==> config.mk <==
export PLATFORM = asap7
export DESIGN_NAME = program_loader
export DESIGN_NICKNAME = d
export VERILOG_FILES = /design/src/rtl/program_loader.sv
export SDC_FILE = /design/constraint.sdc
export NUM_CORES = 2
export LEC_CHECK = 0
export BUFFER_PORTS_ARGS = -buffer_cell BUFx2_ASAP7_75t_R
export CORE_AREA = 0.8 0.8 42 42.2
export CORNER = BC
export DETAILED_ROUTE_END_ITERATION = 16
export DIE_AREA = 0 0 42.8 43
export PLACE_DENSITY = 0.68
export SYNTH_ARGS = -nofsm -noshare
export SYNTH_HDL_FRONTEND = slang
export SYNTH_SLANG_ARGS = --single-unit
==> constraint.sdc <==
# times in ps, capacitances in fF
create_clock -name clk -period 5200 [get_ports clk]
set_input_delay 1040 -clock clk [delete_from_list [all_inputs] [get_ports clk]]
set_output_delay 1040 -clock clk [all_outputs]
set_load 5 [all_outputs]
==> src/rtl/program_loader.sv <==
// Program loader: streams 128 bytes into a 32-word instruction image, holds the
// core in reset for HOLD_CYCLES cycles after the last byte, then releases it.
// Optional build macro PROGRAM_LOADER_CHECKSUM_EN adds a trailing mod-256
// checksum byte; a mismatch sets the sticky err flag and aborts to idle.
module program_loader #(
    parameter int unsigned HOLD_CYCLES = 4
) (
    input  logic          clk,
    input  logic          rst,
    input  logic          start,
    input  logic          in_valid,
    input  logic [7:0]    in_data,
    output logic          in_ready,
    output logic [1023:0] i_memory_image,
    output logic          core_rstn,
    output logic          load_done,
    output logic [7:0]    byte_count,
    output logic          err
);

    typedef enum logic [1:0] {
        StIdle,
        StLoad,
        StHold,
        StRun
    } state_e;

    state_e          state_q;
    logic [1023:0]   image_q;
    logic [7:0]      count_q;
    logic [7:0]      hold_cnt_q;
    logic            in_ready_q;
    logic            core_rstn_q;
    logic            load_done_q;
    logic            accept;

    // in_ready_q is only ever high in StLoad, so it doubles as the load qualifier.
    assign accept = in_valid & in_ready_q;

`ifdef PROGRAM_LOADER_CHECKSUM_EN
    logic [7:0] sum_q;
    logic       err_q;

    // Load FSM with registered outputs, checksum variant.
    always_ff @(posedge clk or posedge rst) begin
        if (rst) begin
            state_q     <= StIdle;
            image_q     <= '0;
            count_q     <= '0;
            hold_cnt_q  <= '0;
            in_ready_q  <= 1'b0;
            core_rstn_q <= 1'b0;
            load_done_q <= 1'b0;
            sum_q       <= '0;
            err_q       <= 1'b0;
        end else begin
            unique case (state_q)
                StIdle, StRun: begin
                    if (start) begin
                        state_q     <= StLoad;
                        image_q     <= '0;
                        count_q     <= '0;
                        sum_q       <= '0;
                        err_q       <= 1'b0;
                        in_ready_q  <= 1'b1;
                        core_rstn_q <= 1'b0;
                        load_done_q <= 1'b0;
                    end
                end
                StLoad: begin
                    if (accept) begin
                        count_q <= count_q + 8'd1;
                        if (count_q[7]) begin
                            // Byte 128 is the checksum; it never lands in the image.
                            in_ready_q <= 1'b0;
                            if (in_data == sum_q) begin
                                state_q    <= StHold;
                                hold_cnt_q <= 8'(HOLD_CYCLES - 1);
                            end else begin
                                state_q <= StIdle;
                                err_q   <= 1'b1;
                            end
                        end else begin
                            image_q[{count_q[6:0], 3'b000} +: 8] <= in_data;
                            sum_q <= sum_q + in_data;
                        end
                    end
                end
                StHold: begin
                    if (hold_cnt_q == 8'd0) begin
                        state_q     <= StRun;
                        core_rstn_q <= 1'b1;
                        load_done_q <= 1'b1;
                    end else begin
                        hold_cnt_q <= hold_cnt_q - 8'd1;
                    end
                end
                default: state_q <= StIdle;
            endcase
        end
    end

    assign err = err_q;
`else
    // Load FSM with registered outputs, plain 128-byte variant.
    always_ff @(posedge clk or posedge rst) begin
        if (rst) begin
            state_q     <= StIdle;
            image_q     <= '0;
            count_q     <= '0;
            hold_cnt_q  <= '0;
            in_ready_q  <= 1'b0;
            core_rstn_q <= 1'b0;
            load_done_q <= 1'b0;
        end else begin
            unique case (state_q)
                StIdle, StRun: begin
                    if (start) begin
                        state_q     <= StLoad;
                        image_q     <= '0;
                        count_q     <= '0;
                        in_ready_q  <= 1'b1;
                        core_rstn_q <= 1'b0;
                        load_done_q <= 1'b0;
                    end
                end
                StLoad: begin
                    if (accept) begin
                        count_q <= count_q + 8'd1;
                        image_q[{count_q[6:0], 3'b000} +: 8] <= in_data;
                        if (count_q == 8'd127) begin
                            state_q    <= StHold;
                            in_ready_q <= 1'b0;
                            hold_cnt_q <= 8'(HOLD_CYCLES - 1);
                        end
                    end
                end
                StHold: begin
                    if (hold_cnt_q == 8'd0) begin
                        state_q     <= StRun;
                        core_rstn_q <= 1'b1;
                        load_done_q <= 1'b1;
                    end else begin
                        hold_cnt_q <= hold_cnt_q - 8'd1;
                    end
                end
                default: state_q <= StIdle;
            endcase
        end
    end

    assign err = 1'b0;
`endif

    assign in_ready       = in_ready_q;
    assign i_memory_image = image_q;
    assign core_rstn      = core_rstn_q;
    assign load_done      = load_done_q;
    assign byte_count     = count_q;

endmodule

==> asap7_excerpts/config.mk <==
# Excerpt of asap7/config.mk
# A value set with ?= is a default, which the design's own settings replace.
export DONT_USE_CELLS          = *x1p*_ASAP7* *xp*_ASAP7*
export DONT_USE_CELLS          += SDF* ICG*
export IO_PLACER_H             ?= M4
export IO_PLACER_V             ?= M5
export MIN_ROUTING_LAYER       ?= M2
export MIN_CLK_ROUTING_LAYER   ?= M4
export MAX_ROUTING_LAYER       ?= M7
==> asap7_excerpts/tech.lef <==
# Excerpt of asap7/lef/asap7_tech_1x_201209.lef
LAYER M2
  TYPE ROUTING ;
  DIRECTION HORIZONTAL ;
  WIDTH 0.018 ;
  PITCH 0.045 0.036 ;
END M2
LAYER M3
  TYPE ROUTING ;
  DIRECTION VERTICAL ;
  PITCH 0.036 ;
  WIDTH 0.018 ;
END M3
LAYER M4
  TYPE ROUTING ;
  DIRECTION HORIZONTAL ;
  PITCH 0.048 ;
  WIDTH 0.024 ;
END M4
LAYER M5
  TYPE ROUTING ;
  DIRECTION VERTICAL ;
  PITCH 0.048 ;
  WIDTH 0.024 ;
END M5
LAYER M6
  TYPE ROUTING ;
  DIRECTION HORIZONTAL ;
  PITCH 0.064 ;
  WIDTH 0.032 ;
END M6
LAYER M7
  TYPE ROUTING ;
  DIRECTION VERTICAL ;
  PITCH 0.064 ;
  WIDTH 0.032 ;
  TYPE ROUTING ;
  DIRECTION VERTICAL ;
END M7
# Excerpt of asap7/lef/asap7sc7p5t_28_R_1x_220121a.lef
SITE asap7sc7p5t
  CLASS CORE ;
  SIZE 0.054 BY 0.270 ;
END asap7sc7p5t
==> asap7_excerpts/setRC.tcl <==
# Excerpt of asap7/setRC.tcl
# Resistance in kohm and capacitance in fF, per um of wire. Final timing uses extracted values instead.
set_layer_rc -layer M2 -resistance 4.62311E-02 -capacitance 1.84542E-01
set_layer_rc -layer M3 -resistance 3.63251E-02 -capacitance 1.53955E-01
set_layer_rc -layer M4 -resistance 2.03083E-02 -capacitance 1.89434E-01
set_layer_rc -layer M5 -resistance 1.93005E-02 -capacitance 1.71593E-01
set_layer_rc -layer M6 -resistance 1.18619E-02 -capacitance 1.76146E-01
set_layer_rc -layer M7 -resistance 1.25311E-02 -capacitance 1.47030E-01
set_wire_rc -signal -resistance 3.23151E-02 -capacitance 1.73323E-01
set_wire_rc -clock -resistance 5.13971E-02 -capacitance 1.44549E-01
==> asap7_excerpts/cells.lib <==
/* An excerpt, not the whole library; the values are those that the flow read. It holds, for a
   selection of cell families, the type with the most total area after synthesis. It also covers
   part of the worst setup path after layout. Some of that path's arcs have their delay table, with
   only the index points near the path's slews and loads. Where several tables fit an arc's edges,
   the slowest sets its delay; tables that set no delay on this path are left out. Units and nominal
   conditions, the same in each file, are given once. Everything else is left out. */
/* asap7/lib/NLDM/asap7sc7p5t_AO_RVT_FF_nldm_211120.lib.gz */
library (asap7sc7p5t_AO_RVT_FF_nldm_211120) {
  delay_model : table_lookup;
  capacitive_load_unit (1,ff);
  leakage_power_unit : "1pW";
  time_unit : "1ps";
  voltage_unit : "1V";
  nom_temperature : 0;
  nom_voltage : 0.77;
  operating_conditions (PVT_0P77V_0C) {
    process : 1;
    temperature : 0;
    voltage : 0.77;
  }
  cell (AO21x1_ASAP7_75t_R) {
    area : 0.08748;
    leakage_power () {
      value : 82.0151;
    }
    pin (Y) {
      direction : output;
      function : "(A1 * A2) + (B)";
      max_capacitance : 46.08;
    }
    pin (A1) {
      direction : input;
      capacitance : 0.620008;
    }
    pin (A2) {
      direction : input;
      capacitance : 0.634173;
    }
    pin (B) {
      direction : input;
      capacitance : 0.634463;
    }
  }
}
/* asap7/lib/NLDM/asap7sc7p5t_INVBUF_RVT_FF_nldm_220122.lib.gz */
library (asap7sc7p5t_INVBUF_RVT_FF_nldm_211120) {
  lu_table_template (delay_template_7x7_x1) {
    variable_1 : input_net_transition;
    variable_2 : total_output_net_capacitance;
  }
  cell (BUFx2_ASAP7_75t_R) {
    area : 0.0729;
    pin (Y) {
      direction : output;
      function : "A";
      max_capacitance : 92.16;
      timing () {
        related_pin : "A";
        timing_sense : positive_unate;
        timing_type : combinational;
        cell_rise (delay_template_7x7_x1) {
          index_1 ("5, 10");
          index_2 ("1.44, 2.88");
          values ( \
            "12.833, 15.1458", \
            "14.375, 16.6819" \
          );
        }
      }
    }
    pin (A) {
      direction : input;
      capacitance : 0.577042;
    }
  }
  cell (BUFx3_ASAP7_75t_R) {
    area : 0.08748;
    pin (Y) {
      direction : output;
      function : "A";
      max_capacitance : 92.16;
      timing () {
        related_pin : "A";
        timing_sense : positive_unate;
        timing_type : combinational;
        cell_rise (delay_template_7x7_x1) {
          index_1 ("5, 10");
          index_2 ("11.52, 23.04, 46.08, 92.16");
          values ( \
            "21.4832, 31.7658, 52.1587, 92.8633", \
            "22.9715, 33.2555, 53.6453, 94.3518" \
          );
        }
        cell_fall (delay_template_7x7_x1) {
          index_1 ("80, 160, 320");
          index_2 ("46.08, 92.16");
          values ( \
            "64.9496, 100.498", \
            "74.5096, 110.114", \
            "88.8578, 124.479" \
          );
        }
      }
    }
    pin (A) {
      direction : input;
      capacitance : 0.693513;
    }
  }
  cell (BUFx6f_ASAP7_75t_R) {
    area : 0.1458;
    pin (Y) {
      direction : output;
      function : "A";
      max_capacitance : 184.32;
      timing () {
        related_pin : "A";
        timing_sense : positive_unate;
        timing_type : combinational;
        cell_fall (delay_template_7x7_x1) {
          index_1 ("80, 160, 320");
          index_2 ("23.04, 46.08, 92.16");
          values ( \
            "37.1106, 46.4456, 64.7215", \
            "46.4533, 55.8543, 74.0139", \
            "60.1279, 69.7688, 87.9994" \
          );
        }
      }
    }
    pin (A) {
      direction : input;
      capacitance : 1.33316;
    }
  }
  cell (INVx1_ASAP7_75t_R) {
    area : 0.04374;
    leakage_power () {
      value : 32.6162;
    }
    pin (Y) {
      direction : output;
      function : "!A";
      max_capacitance : 46.08;
    }
    pin (A) {
      direction : input;
      capacitance : 0.683716;
    }
  }
}
/* asap7/lib/NLDM/asap7sc7p5t_OA_RVT_FF_nldm_211120.lib.gz */
library (asap7sc7p5t_OA_RVT_FF_nldm_211120) {
  lu_table_template (delay_template_7x7_x1) {
    variable_1 : input_net_transition;
    variable_2 : total_output_net_capacitance;
  }
  cell (OA31x2_ASAP7_75t_R) {
    area : 0.2187;
    pin (Y) {
      direction : output;
      function : "(A1 * B1) + (A2 * B1) + (A3 * B1)";
      max_capacitance : 92.16;
      timing () {
        related_pin : "B1";
        timing_sense : positive_unate;
        timing_type : combinational;
        when : "(A1 * !A2 * !A3)";
        cell_fall (delay_template_7x7_x1) {
          index_1 ("80, 160, 320");
          index_2 ("5.76, 11.52");
          values ( \
            "47.7184, 55.8516", \
            "61.6365, 70.2993", \
            "81.8002, 91.3037" \
          );
        }
      }
    }
    pin (A1) {
      direction : input;
      capacitance : 0.976859;
    }
    pin (A2) {
      direction : input;
      capacitance : 0.981166;
    }
    pin (A3) {
      direction : input;
      capacitance : 1.15869;
    }
    pin (B1) {
      direction : input;
      capacitance : 0.556164;
    }
  }
}
/* asap7/lib/NLDM/asap7sc7p5t_SIMPLE_RVT_FF_nldm_211120.lib.gz */
library (asap7sc7p5t_SIMPLE_RVT_FF_nldm_250407) {
  lu_table_template (delay_template_7x7) {
    variable_1 : input_net_transition;
    variable_2 : total_output_net_capacitance;
  }
  cell (NAND2x2_ASAP7_75t_R) {
    area : 0.1458;
    pin (Y) {
      direction : output;
      function : "(!A) + (!B)";
      max_capacitance : 92.16;
      timing () {
        related_pin : "A";
        timing_sense : negative_unate;
        timing_type : combinational;
        cell_fall (delay_template_7x7) {
          index_1 ("40, 80, 160");
          index_2 ("46.08, 92.16");
          values ( \
            "58.1157, 104.785", \
            "66.0782, 112.858", \
            "79.3096, 128.75" \
          );
        }
      }
    }
    pin (A) {
      direction : input;
      capacitance : 2.09909;
    }
    pin (B) {
      direction : input;
      capacitance : 2.22176;
    }
  }
  cell (OR5x1_ASAP7_75t_R) {
    area : 0.11664;
    pin (Y) {
      direction : output;
      function : "(A) + (B) + (C) + (D) + (E)";
      max_capacitance : 46.08;
      timing () {
        related_pin : "D";
        timing_sense : positive_unate;
        timing_type : combinational;
        cell_fall (delay_template_7x7) {
          index_1 ("10, 20, 40, 80");
          index_2 ("1.44, 2.88");
          values ( \
            "35.1254, 40.2692", \
            "36.7786, 41.9195", \
            "39.5975, 44.7668", \
            "43.5131, 48.8743" \
          );
        }
      }
    }
    pin (A) {
      direction : input;
      capacitance : 0.56734;
    }
    pin (B) {
      direction : input;
      capacitance : 0.522478;
    }
    pin (C) {
      direction : input;
      capacitance : 0.520474;
    }
    pin (D) {
      direction : input;
      capacitance : 0.52088;
    }
    pin (E) {
      direction : input;
      capacitance : 0.561649;
    }
  }
}
/* asap7/lib/NLDM/asap7sc7p5t_SEQ_RVT_FF_nldm_220123.lib */
library (asap7sc7p5t_SEQ_RVT_FF_nldm_220123) {
  cell (DFFASRHQNx1_ASAP7_75t_R) {
    area : 0.37908;
    leakage_power () {
      value : 190.671;
    }
    pin (QN) {
      direction : output;
      function : "IQN";
      max_capacitance : 46.08;
    }
    pin (CLK) {
      direction : input;
      capacitance : 0.503152;
    }
    pin (D) {
      direction : input;
      capacitance : 0.623429;
    }
    pin (RESETN) {
      direction : input;
      capacitance : 0.802909;
    }
    pin (SETN) {
      direction : input;
      capacitance : 1.16446;
    }
    ff (IQN,IQNN) {
      clear : "!SETN";
      clocked_on : "CLK";
      next_state : "!D";
      preset : "!RESETN";
    }
  }
}
== Yosys cells after proc, flatten, opt, wreduce, memory -nomap -nowiden ==
Index checks and enable logic that the tools add are counted.

* Word-level logic and storage cells: 55
* Input bits: 12
* Output and inout bits: 1,036
* Register bits after elaboration: 1,044

* Equal/unequal tests: 9
* Multiplexer cells: 23
* Bitwise gates (word level): 1
* Shift operators: 2
* Reductions and logical operators: 11
* Add/sub/neg operators: 3

{| class="wikitable"
|+ Operators with widths
! kind !! number
|-
| $mux 1024 || 2
|-
| $pmux 1024 s2 || 1
|-
| $bwmux 1024 || 1
|-
| $shift 8x12->1024 const A || 1
|-
| $shiftx 8x12->1024 || 1
|-
| $mux 8 || 5
|-
| $pmux 8 s2 || 2
|-
| $neg 10->12 || 1
|-
| $reduce_and 4->1 || 3
|-
| $ne 2x2->1 const B || 5
|-
| $add 8x1->8 const B || 1
|-
| $eq 8x7->1 const B || 1
|-
| $logic_not 8->1 || 1
|-
| $mux 2 || 4
|-
| $sub 8x1->8 const B || 1
|-
| $pmux 2 s3 || 1
|-
| $reduce_and 3->1 || 2
|-
| $reduce_bool 2->1 || 3
|-
| $mux 1 || 5
|-
| $eq 2x2->1 const B || 2
|-
| $pmux 1 s2 || 2
|-
| $eq 2x1->1 const B || 1
|-
| $logic_not 2->1 || 1
|-
| $reduce_or 2->1 || 1
|-
| $and 1x1->1 || 1
|}

== Logic depth before layout (Yosys ltp) ==
* Depth after elaboration: 5
* Depth in mapped cells: 9
* Mapped depth without buffers: 5

== Least setup slack after synthesis ==
OpenSTA, ideal clock, no wires.

* Kind: input -> register
* From: in in_valid
* To: reg image_q[840], in the netlist i_memory_image[840]
* Data arrival time: 1,205.5 ps
* Stages: 7
* Buffers on the path: 2
* Library setup time: 15.6 ps
* Setup slack: 3,978.8 ps
* Path through: INVx1 > OR5x1 > BUFx2 > OA21x2 > OR5x1 > BUFx3 > OAI22x1

* Cells in the longest elaborated chain, start to end: 3

{| class="wikitable"
|+ RTL lines
! what !! line !! text
|-
| start, declared || 11 || <nowiki>input logic in_valid,</nowiki>
|-
| $and 1x1->1 || 38 || <nowiki>assign accept = in_valid & in_ready_q;</nowiki>
|-
| $ne 2x2->1 (no line) || n/a ||
|-
| $reduce_and 3->1 (no line) || n/a ||
|-
| end signal, assigned by index || 130 || <nowiki>image_q[{count_q[6:0], 3'b000} +: 8] <= in_data;</nowiki>
|-
| end, declared || 29 || <nowiki>logic [1023:0] image_q;</nowiki>
|}

No other way between the ends.
A chain may end at the register's enable or synchronous reset.

== Worst setup path after layout ==
* From: in start
* To: reg image_q[815], in the netlist i_memory_image[815]

* Cells in the longest elaborated chain, start to end: 2

{| class="wikitable"
|+ RTL lines
! what !! line !! text
|-
| start, declared || 10 || <nowiki>input logic start,</nowiki>
|-
| $ne 2x2->1 (no line) || n/a ||
|-
| $reduce_and 3->1 (no line) || n/a ||
|}

No other way between the ends.

== Use of the excerpt's cells after synthesis ==
{| class="wikitable"
|+ Instances and area
! cell !! number !! area (sq um)
|-
| DFFASRHQNx1 || 1,044 || 395.760
|-
| AO21x1 || 607 || 53.100
|-
| INVx1 || 1,053 || 46.058
|-
| BUFx2 || 342 || 24.932
|-
| BUFx3 || 77 || 6.736
|-
| OR5x1 || 31 || 3.616
|-
| NAND2x2 || 17 || 2.479
|-
| BUFx6f || 15 || 2.187
|-
| OA31x2 || 3 || 0.656
|-
| types not in the excerpt (41) || 2,068 || 223.336
|-
| all cells || 5,257 || 758.860
|}

== Slew, load and delay along the final worst setup path ==
Loads are pin plus wire capacitance. Wire resistance can move a delay away from a plain table lookup.

* Kind: input -> register
* Input arrival: 1,040.0 ps

{| class="wikitable"
|+ Arc by arc
! cell !! pins !! transitions !! wire delay to the input (ps) !! input slew (ps) !! fanout !! output load (fF) !! arc delay (ps) !! arrival at the output (ps)
|-
| BUFx2 || A->Y || rise->rise || 0.0 || 0.1 || 1 || 1.63 || 11.5 || 1,051.6
|-
| BUFx3 || A->Y || rise->rise || 0.4 || 8.3 || 40 || 40.42 || 21.8 || 1,073.7
|-
| NAND2x2 || A->Y || rise->fall || 41.9 || 152.3 || 63 || 46.79 || 49.5 || 1,165.0
|-
| BUFx6f || A->Y || fall->fall || 5.9 || 150.7 || 87 || 81.38 || 43.0 || 1,214.0
|-
| BUFx3 || A->Y || fall->fall || 75.4 || 240.7 || 68 || 52.11 || 61.4 || 1,350.8
|-
| BUFx6f || A->Y || fall->fall || 47.4 || 172.3 || 114 || 92.13 || 49.9 || 1,448.1
|-
| OA31x2 || B1->Y || fall->fall || 56.8 || 195.3 || 8 || 6.29 || 66.6 || 1,571.4
|-
| OR5x1 || D->Y || fall->fall || 1.2 || 28.1 || 1 || 1.47 || 38.0 || 1,610.6
|-
| OAI21x1 || B->Y || fall->rise || 0.1 || 17.6 || 1 || 0.79 || 7.2 || 1,617.9
|}

* Data arrival time: 1,618.0 ps
* Data required time: 5,263.7 ps
* Setup slack: 3,645.7 ps

==> implementation parameters <==
Parameter                              Value

Status
  Run status    complete, but fails checks
  Violations in the final reports    slew limit

Timing
  Fmax    643 MHz
  Pins over their slew limit    75
  Count of endpoints failing hold in the final timing report    0
  Fin Setup TNS    0 ps
  Post-Route Hold Slack    38.1 ps
  Worst clock skew    12.4 ps
  Worst max-slew margin expressed relative to the limit    -0.320
  Minimum clock period after layout    1554 ps
  Setup repair after global routing missed its margin    false
  Final setup violation count    0
  Slew at the pin closest to its max-slew limit    422 ps
  Period Utilization, post-route    0.299

Critical path
  Critical Path AT    1618 ps
  Crit path capture type    flip-flop
  Buffers and inverters on the worst path    5
  Longest individual stage delay on the worst path    67 ps
  Standard cell with the maximum stage delay on the critical path    OA31x2_ASAP7_75t_R
  Start point of the critical path    start
  Startpoint type of the worst setup path    input port
  R2r startpoint    state_q[1]$_DFFE_PP0P_
  Critical setup path kind    in2reg
  Worst-case register-to-register setup slack    4472 ps
  Cells traversed along the worst timing path    BUFx2 -> BUFx3 -> NAND2x2 -> BUFx6f -> BUFx3 -> BUFx6f -> OA31x2 -> OR5x1 -> OAI21x1
  Worst R2R Path Depth    8
  Biggest fanout along the worst timing path    114
  CP Depth    9
  Last element of the critical path    i_memory_image[815]$_DFFE_PP0P_
  Req. time, crit path    5264 ps
  Cell family with most CP delay    buffers and inverters
  Endpoint of the most critical register-to-register path    i_memory_image[815]$_DFFE_PP0P_

Synth
  Flop and latch count out of synthesis    1044
  Leading area contributor after synthesis    DFFASRHQNx1_ASAP7_75t_R
  Most used DFF post-synth    DFFASRHQNx1_ASAP7_75t_R
  Async SR Flop Fraction    1.00
  Post-synthesis area per instance    0.144 um2
  Synth cell count leaders    1053 x INVx1_ASAP7_75t_R, 1044 x DFFASRHQNx1_ASAP7_75t_R, 607 x AO21x1_ASAP7_75t_R, 374 x OA211x2_ASAP7_75t_R, 342 x BUFx2_ASAP7_75t_R
  Number of standard cells after synthesis    5257
  Seq/Total Area, Yosys    0.522
  Cell Area, Synth    759 um2
  Number of distinct library cell variants in the gate-level netlist after synthesis    50
  Leading cell types by total area after synthesis    DFFASRHQNx1_ASAP7_75t_R 52%, AO21x1_ASAP7_75t_R 7.0%, INVx1_ASAP7_75t_R 6.1%, OA211x2_ASAP7_75t_R 5.7%, OAI22x1_ASAP7_75t_R 5.2%
  Ys Warns    1
  Share of the synthesized area in the top cell type    0.522
  Most frequent cell after synthesis    INVx1_ASAP7_75t_R

Drt
  Iteration-0 DRC count of the detailed router    1841
  ANT nets after route    0
  Total vias in the final route    63841
  Number of vias per cell    8.58
  DR DRC count    0
  Total wire length after detailed routing    28700 um
  Routed WL per cell    3.85 um
  First-pass DRT Iterations    5

Cells and area
  Final Core Density    0.523
  Number of nets in the layout    7028
  Filler Cell Count    8992
  Combined area of the multi-input logic cells    282 um2
  Footprint of the flip-flops and latches    396 um2
  Fraction of layout cells with a size suffix above 1    0.294
  N_diodes    0
  Post-synthesis to final-layout area growth    17.1%
  Layout Cell Area excl Fill    888 um2

Clock network
  Root buffer selected by CTS    BUFx8_ASAP7_75t_R
  Clock latency on the worst-skew pair    87 ps
  Post-cts hold buffer count    0
  CTS tree    built
  Number of post-CTS setup repair buffers    0
  Num CTS Buffers    55
  Clock buffer depth    3
  CTS HTree Levels    2
  Clock-pin transition on the worst setup and hold timing paths    14 ps
  Count of clock tree sinks    1044
  Resize count post-CTS    0

Power
  Power per cell area    742 nW/um2
  Leakage    437 nW
  Worst ir drop on vdd    599 uV

Floorplan
  Width of the die    42.8 um
  Core area    1700 um2
  Die Span Y    43 um
  Top Ports    1048
  Area of the die    1840 um2
  Number of rows in the core area    153
  Initial core utilization    0.446

Worst hold path
  Hold Crit Class    reg2reg
  Hold depth    1

Global routing
  Grt ovf    0
  Global routing usage summed across all routing layers    0.179
  First-pass GRT wire length    39000 um
  Vias in the first global route    52707
  Largest net degree at the start of global routing    141

Job
  Count of max-cap constraint violations    0

Place
  Placer congestion estimate    0.611
  Placed wire-length estimate    20300 um
  PortBufs    1046
  Placed standard-cell area    862 um2
==> cells in the final DEF, fill, tap and decap left out, drive strengths merged, types with 6 or more instances in the layout <==
cell,n
INV,1073
OR4,77
AND3,241
TIEHI,1044
OA22,9
NAND2,127
AOI21,34
OAI21,85
OR2,17
AO21,611
AND4,87
AO32,86
DFFASRHQN,1044
OA21,95
OR5,31
OR3,114
AO22,10
NOR2,70
BUF,1181
AOI22,6
OA211,374
OAI22,270
AND2,321
AND5,21
==> where the power goes <==
part           internal [mW]  total (mW)  switching, mW
combinational         0.0414       0.247          0.205
clock                  0.122       0.236          0.114
sequential             0.169       0.176        0.00680
==> final cells by class <==
cell class / count / area share
sequential: 1044 / 0.445
tap: 383 / 0.0126
tie: 1045 / 0.0514
clock buffer: 83 / 0.0247
timing repair buffer: 1098 / 0.0927
inverter: 1058 / 0.0522
multi-input combinational: 2714 / 0.318
clock inverter: 19 / 0.00315
==> logic make-up (layout without fill, tap and decap cells) <==
logic type / after synthesis / after routing / synth area share
AOI/OAI and AO/OA: 1599 / 1599 / 0.234
buffers and inverters: 1497 / 2258 / 0.106
and+or+nand+nor: 1110 / 1110 / 0.137
DFF: 1044 / 1044 / 0.522
xor gates and xnor gates: 5 / 5 / 0.00110
other: 2 / 1045 / 0.000115
==> registers in the layout, indices dropped and copies added (netlist names) <==
register / cells
load_done: 1
byte_count: 8
in_ready: 1
i_memory_image: 1024
hold_cnt_q: 8
state_q: 2
==> how the worst min path moves through the flow <==
stage | slack [ps] | endpoint | start
2_1_floorplan | 37 | i_memory_image[1000]$_DFFE_PP0P_ | i_memory_image[1000]$_DFFE_PP0P_
3_3_place_gp | 38 | i_memory_image[1005]$_DFFE_PP0P_ | i_memory_image[1005]$_DFFE_PP0P_
3_5_place_dp | 38 | i_memory_image[812]$_DFFE_PP0P_ | i_memory_image[812]$_DFFE_PP0P_
4_1_cts | 38 | i_memory_image[812]$_DFFE_PP0P_ | i_memory_image[812]$_DFFE_PP0P_
5_1_grt | 39 | i_memory_image[812]$_DFFE_PP0P_ | i_memory_image[812]$_DFFE_PP0P_
6_report | 38 | i_memory_image[1002]$_DFFE_PP0P_ | i_memory_image[1002]$_DFFE_PP0P_
==> metal layers <==
metal  routed length [um]  GRT usage
M7                      6   0.000390
M6                     12  0.0000668
M5                   1090     0.0384
M4                   5250     0.0969
M3                  13300      0.347
M2                   9030      0.405
==> stage by stage <==
step                      total power, mW  worst slack (ps)  cells
after floorplan                     0.391              2138   6300
after global placement              0.418              3686   7338
after detailed placement            0.418              3692   7338
after CTS                           0.650              3788   7440
after global routing                0.671              3690   7444
final                               0.659              3646   7444
Note: power is estimated with default switching activity, not from simulation.
